[config.mk]
export PLATFORM = ihp-sg13g2
export DESIGN_NAME = fft_stream_adapter
export DESIGN_NICKNAME = d
export VERILOG_FILES = /design/src/rtl/fft_stream_adapter.sv
export SDC_FILE = /design/constraint.sdc
export NUM_CORES = 2
export LEC_CHECK = 0
export CAP_MARGIN = 30
export CORE_ASPECT_RATIO = 1.2
export CORE_MARGIN = 30
export CORE_UTILIZATION = 50
export DETAILED_ROUTE_END_ITERATION = 8
export DONT_BUFFER_PORTS = 1
export GPL_ROUTABILITY_DRIVEN = 0
export PLACE_DENSITY_LB_ADDON = 0.1
export SYNTH_ARGS = -nofsm -noshare
export SYNTH_HDL_FRONTEND = slang
export SYNTH_SLANG_ARGS = --single-unit
[constraint.sdc]
create_clock -name clk -period 25.9 [get_ports clk]
set_input_delay 3.885 -clock clk [delete_from_list [all_inputs] [get_ports clk]]
set_output_delay 3.885 -clock clk [all_outputs]
set_load 0.03 [all_outputs]
[src/rtl/fft_stream_adapter.sv]
// Streaming valid/ready front/back end for the parallel radix-4 FFT core:
// collects one frame, starts the core, captures its result and replays it bin by bin.
module fft_stream_adapter #(
  parameter int WIDTH    = 16,
  parameter int N_POINTS = 16,
  parameter int TIMEOUT  = 1024
) (
  input  logic                      clk,
  input  logic                      rst,
  input  logic                      s_valid,
  output logic                      s_ready,
  input  logic [WIDTH-1:0]          s_real,
  input  logic [WIDTH-1:0]          s_imag,
  input  logic                      s_last,
  input  logic                      reorder_en,
  output logic                      core_start,
  output logic [WIDTH*N_POINTS-1:0] core_din_real,
  output logic [WIDTH*N_POINTS-1:0] core_din_imag,
  input  logic [WIDTH*N_POINTS-1:0] core_dout_real,
  input  logic [WIDTH*N_POINTS-1:0] core_dout_imag,
  input  logic                      core_done,
  output logic                      m_valid,
  input  logic                      m_ready,
  output logic [WIDTH-1:0]          m_real,
  output logic [WIDTH-1:0]          m_imag,
  output logic [$clog2(N_POINTS)-1:0] m_index,
  output logic                      m_last,
  output logic                      err_short,
  output logic                      err_long,
  output logic                      err_timeout,
  output logic                      busy
);

  localparam int IW = $clog2(N_POINTS);
  localparam int TW = $clog2(TIMEOUT + 1);
  localparam int FW = WIDTH * N_POINTS;
  localparam logic [IW-1:0] LAST_IDX = IW'(N_POINTS - 1);
  localparam logic [TW-1:0] LAST_T   = TW'(TIMEOUT - 1);

  typedef enum logic [1:0] {FILL, START, WAIT, DRAIN} state_t;

  state_t          state;
  logic [IW-1:0]   wr_cnt;
  logic [IW-1:0]   rd_cnt;
  logic [TW-1:0]   t_cnt;
  logic            reorder;
  logic [FW-1:0]   din_real;
  logic [FW-1:0]   din_imag;
  logic [FW-1:0]   out_real;
  logic [FW-1:0]   out_imag;
  logic [IW-1:0]   nxt_idx;
  logic [IW-1:0]   nxt_sel;

  // Reverse the base-4 digits of an index (IW is even for a power-of-4 N).
  function automatic logic [IW-1:0] digitrev4(input logic [IW-1:0] v);
    logic [IW-1:0] r;
    r = '0;
    for (int unsigned d = 0; d < IW / 2; d++) begin
      r[2*d +: 2] = v[IW-2-2*d +: 2];
    end
    return r;
  endfunction

  assign core_din_real = din_real;
  assign core_din_imag = din_imag;

  always_comb begin
    nxt_idx = rd_cnt + 1'b1;
    nxt_sel = reorder ? digitrev4(nxt_idx) : nxt_idx;
  end

  always_ff @(posedge clk or posedge rst) begin
    if (rst) begin
      state       <= FILL;
      wr_cnt      <= '0;
      rd_cnt      <= '0;
      t_cnt       <= '0;
      reorder     <= 1'b0;
      din_real    <= '0;
      din_imag    <= '0;
      out_real    <= '0;
      out_imag    <= '0;
      s_ready     <= 1'b1;
      core_start  <= 1'b0;
      m_valid     <= 1'b0;
      m_real      <= '0;
      m_imag      <= '0;
      m_index     <= '0;
      m_last      <= 1'b0;
      err_short   <= 1'b0;
      err_long    <= 1'b0;
      err_timeout <= 1'b0;
      busy        <= 1'b0;
    end else begin
      core_start <= 1'b0;
      case (state)
        FILL: begin
          if (s_valid && s_ready) begin
            if (wr_cnt == '0) reorder <= reorder_en;
            // An early s_last zero-pads every slot above the one being written.
            for (int unsigned j = 0; j < N_POINTS; j++) begin
              if (j == int'(wr_cnt)) begin
                din_real[j*WIDTH +: WIDTH] <= s_real;
                din_imag[j*WIDTH +: WIDTH] <= s_imag;
              end else if (s_last && j > int'(wr_cnt)) begin
                din_real[j*WIDTH +: WIDTH] <= '0;
                din_imag[j*WIDTH +: WIDTH] <= '0;
              end
            end
            if (wr_cnt == LAST_IDX || s_last) begin
              state      <= START;
              s_ready    <= 1'b0;
              busy       <= 1'b1;
              core_start <= 1'b1;
              t_cnt      <= '0;
              wr_cnt     <= '0;
              if (wr_cnt == LAST_IDX && !s_last) err_long  <= 1'b1;
              if (wr_cnt != LAST_IDX && s_last)  err_short <= 1'b1;
            end else begin
              wr_cnt <= wr_cnt + 1'b1;
            end
          end
        end
        START: begin
          state <= WAIT;
          t_cnt <= t_cnt + 1'b1;
        end
        WAIT: begin
          if (core_done) begin
            out_real <= core_dout_real;
            out_imag <= core_dout_imag;
            state    <= DRAIN;
            rd_cnt   <= '0;
            // Bin 0 maps to slot 0 in both orders, so it comes straight off the core bus.
            m_valid  <= 1'b1;
            m_real   <= core_dout_real[WIDTH-1:0];
            m_imag   <= core_dout_imag[WIDTH-1:0];
            m_index  <= '0;
            m_last   <= 1'b0;
          end else if (t_cnt == LAST_T) begin
            err_timeout <= 1'b1;
            state       <= FILL;
            s_ready     <= 1'b1;
            busy        <= 1'b0;
          end else begin
            t_cnt <= t_cnt + 1'b1;
          end
        end
        DRAIN: begin
          if (m_ready) begin
            if (rd_cnt == LAST_IDX) begin
              state   <= FILL;
              m_valid <= 1'b0;
              m_last  <= 1'b0;
              s_ready <= 1'b1;
              busy    <= 1'b0;
            end else begin
              rd_cnt  <= nxt_idx;
              m_index <= nxt_idx;
              m_last  <= (nxt_idx == LAST_IDX);
              m_real  <= out_real[int'(nxt_sel)*WIDTH +: WIDTH];
              m_imag  <= out_imag[int'(nxt_sel)*WIDTH +: WIDTH];
            end
          end
        end
        default: state <= FILL;
      endcase
    end
  end

endmodule

==> reports/qor.yml <==
yosys:
  synth_seq_cells: 1086
  ys.flop_type: "dfrbpq_1"
  synth_nets: 5544
  synth_most_common_cell: "dfrbpq_1"
  synth_area_leader_cell: "dfrbpq_1"
  synth_area_um2: 93200
  synth_cell_type_count: 39
  ys_seq_area_share_pct: 57.1
  syn_avg_cell_area_um2: 18.7
  synth_common_cells: "1086 x dfrbpq_1, 557 x o21ai_1, 535 x a22oi_1"
  synth_top_cell_area_share_pct: 57.1
  synthCells: 4993
  synth_area_leaders: "dfrbpq_1 57%, mux2_1 8.9%, a22oi_1 6.2%"
  yosys_warnings: 1
die:
  die_area_um2: 242000
  rows: 125
  die_w_um: 454
  start_util_pct: 50.1
  core_um2: 186000
  io_pins: 1107
  die_height_um: 533
  tapCellCount: 0
place:
  dp_hpwl_um: 255000
  place_ws_ps: 19500
  place.port_buffers: 0
clocking:
  cts_hold_buf: 0
  cts_made_buffers: 185
  htreeDepth: 5
  cts_tree: "built"
  clkLatencyLatePin_ps: 460
  clk_path_buf_depth: 4
  cts-root-buf: "buf_16"
  cts.sinks: 1086
  path_clk_slew_ps: 30
  postCtsSetupRepairBufs: 0
  cts.repair.resized: 0
critical_path:
  critPathArrivalTime_ps: 6220
  crit_fanout: 8
  cpPeakStageDelay_ps: 280
  endpoint_kind: "async pin"
  path_class: "in2async"
  worstPathCellList: "inv_1, buf_1, buf_1, buf_1, buf_1, buf_1, buf_1, buf_1, buf_1, buf_1"
  startpoint_type: "input pin"
  critPathRequiredTime_ps: 26130
  worst_path_most_repeated_cell: "buf_1"
  crit_slowest_cell: "buf_1"
timing:
  finalSetupTns_ps: 0
  relSlewSlack_pct: 56.8
  setup_slack_ps: 19910
  slew_viol_final: 0
  skew_ps: 57.9
  setup_violations: 0
  finalCritPeriodShare_pct: 23.1
  tightest_slew_ps: 1080
  min_period_ps: 5990
  fmax_mhz: 167
  rsz0062_at_grt: "no"
  drv_fanout: 1
  final_hold_viol_count: 0
status:
  violations: "max-fanout violations"
  run_status: "complete, but fails checks"
power:
  finalPower_uw: 6580
  power_density_nw_per_um2: 64.9
  power.leakage_uw: 5.95
  max-vdd-ir-drop_uv: 1400
routing:
  ant_nets: 0
  vias: 41669
  wire_per_inst_um: 57.4
  drt_iter0_drc: 3918
  drt-total-wl_um: 310000
  vias_per_cell: 7.71
  first_pass_iters: 7
  drcViolationCount: 0
grt:
  grt_pass1_wl_um: 409000
  grt_max_degree: 17
  grt_busiest_layer: "Metal2"
  metal2_usage_pct: 36.1
  metal4_usage_pct: 1.83
  grt_util_metal3_pct: 26.4
  grt_pass1_vias: 39163
  grt_overflow: 0
  grt_use_total_pct: 15.9
  antenna_found_initial: 4
worst_hold_path:
  hp-class: "reg2reg"
layout:
  syn2layout_area_growth_pct: 8.78
  fillers: 9769
  nets: 5869
  drive_gt1_share_pct: 4.17
flow_run:
  max_cap_violations: 0
[sequential cells by signal (all words and copies together), names as in the netlist, 2 cells and up]
register and count:
core_din_imag 256, state 2, out_real 256, m_real 16, rd_cnt 4, core_din_real 256, t_cnt 11, wr_cnt 4
m_imag 16, out_imag 256
[worst paths after layout]
check                      startpoint            endpoint  slack (ps)  cells past startpoint
min in group asynchronous         rst  core_din_real[233]        3930                      2
min                         t_cnt[10]           t_cnt[10]         300                      2
max in group clk              s_valid  core_din_real[210]       20260                     10
max                               rst        out_real[74]       19910                     10
max reg2reg                 rd_cnt[0]          m_real[10]       22170                     10
min reg2reg                 t_cnt[10]           t_cnt[10]         300                      2
[power by group]
group	switching, µW	internal [µW]
Sequential	416	2980
Combinational	928	617
Clock	543	1080
[per-layer routing]
layer	wire length (µm)	vias up
Metal1	-	18883
Metal5	1840	-
Metal2	140000	20534
Metal3	144000	2160
Metal4	24000	92
[final cells by class]
cell class / count / area [µm²] / area share [%]
flip-flops and latches: 1086 / 53200 / 52.5
clock inverters: 1 / 7.26 / 0.00716
repair buffers: 680 / 4940 / 4.87
clock buffers: 193 / 8750 / 8.64
multi-input cells: 2847 / 31200 / 30.8
diodes: 83 / 452 / 0.446
inverters: 518 / 2830 / 2.79
[critical path: cells and delay by family]
family / cells / cell delay [ps]
buffers and inverters: 10 / 2330
[placed cells by master (no fill, tap or decap), drive strengths merged]
master | Yosys | final
a21o | 41 | 41
a21oi | 159 | 159
a221oi | 81 | 81
a22oi | 535 | 535
and2 | 29 | 29
and3 | 8 | 8
and4 | 5 | 5
antennanp | 0 | 83
buf | 542 | 873
dfrbpq | 1086 | 1086
inv | 518 | 519
mux2 | 458 | 458
mux4 | 7 | 7
nand2 | 362 | 362
nand2b | 44 | 44
nand3 | 169 | 169
nand3b | 11 | 11
nand4 | 20 | 20
nor2 | 183 | 183
nor2b | 59 | 59
nor3 | 42 | 42
nor4 | 31 | 31
o21ai | 557 | 557
or2 | 28 | 28
or3 | 11 | 11
or4 | 2 | 2
xnor2 | 4 | 4
xor2 | 1 | 1
[logic make-up (layout without fill, tap and decap cells)]
family | after synthesis | after routing | synth area share (%)
simple gates | 1004 | 1004 | 9.14
other cells | 0 | 83 | 0
mux | 465 | 465 | 9.21
flops | 1086 | 1086 | 57.1
xor+xnor | 5 | 5 | 0.0779
compound gates | 1373 | 1373 | 15.0
buf+inv | 1060 | 1392 | 9.43
[stage by stage]
stage	hold slack [ps]	cells	utilization (%)	cell area, µm²
2_1_floorplan	269	4993	-	93200
3_3_place_gp	282	5131	49.6	92200
3_5_place_dp	291	5131	49.6	92200
4_1_cts	298	5325	54.3	101000
5_1_grt	265	5408	54.5	101000
6_report	297	5408	54.5	101000
No activity file was read; power rests on OpenSTA's default activity.
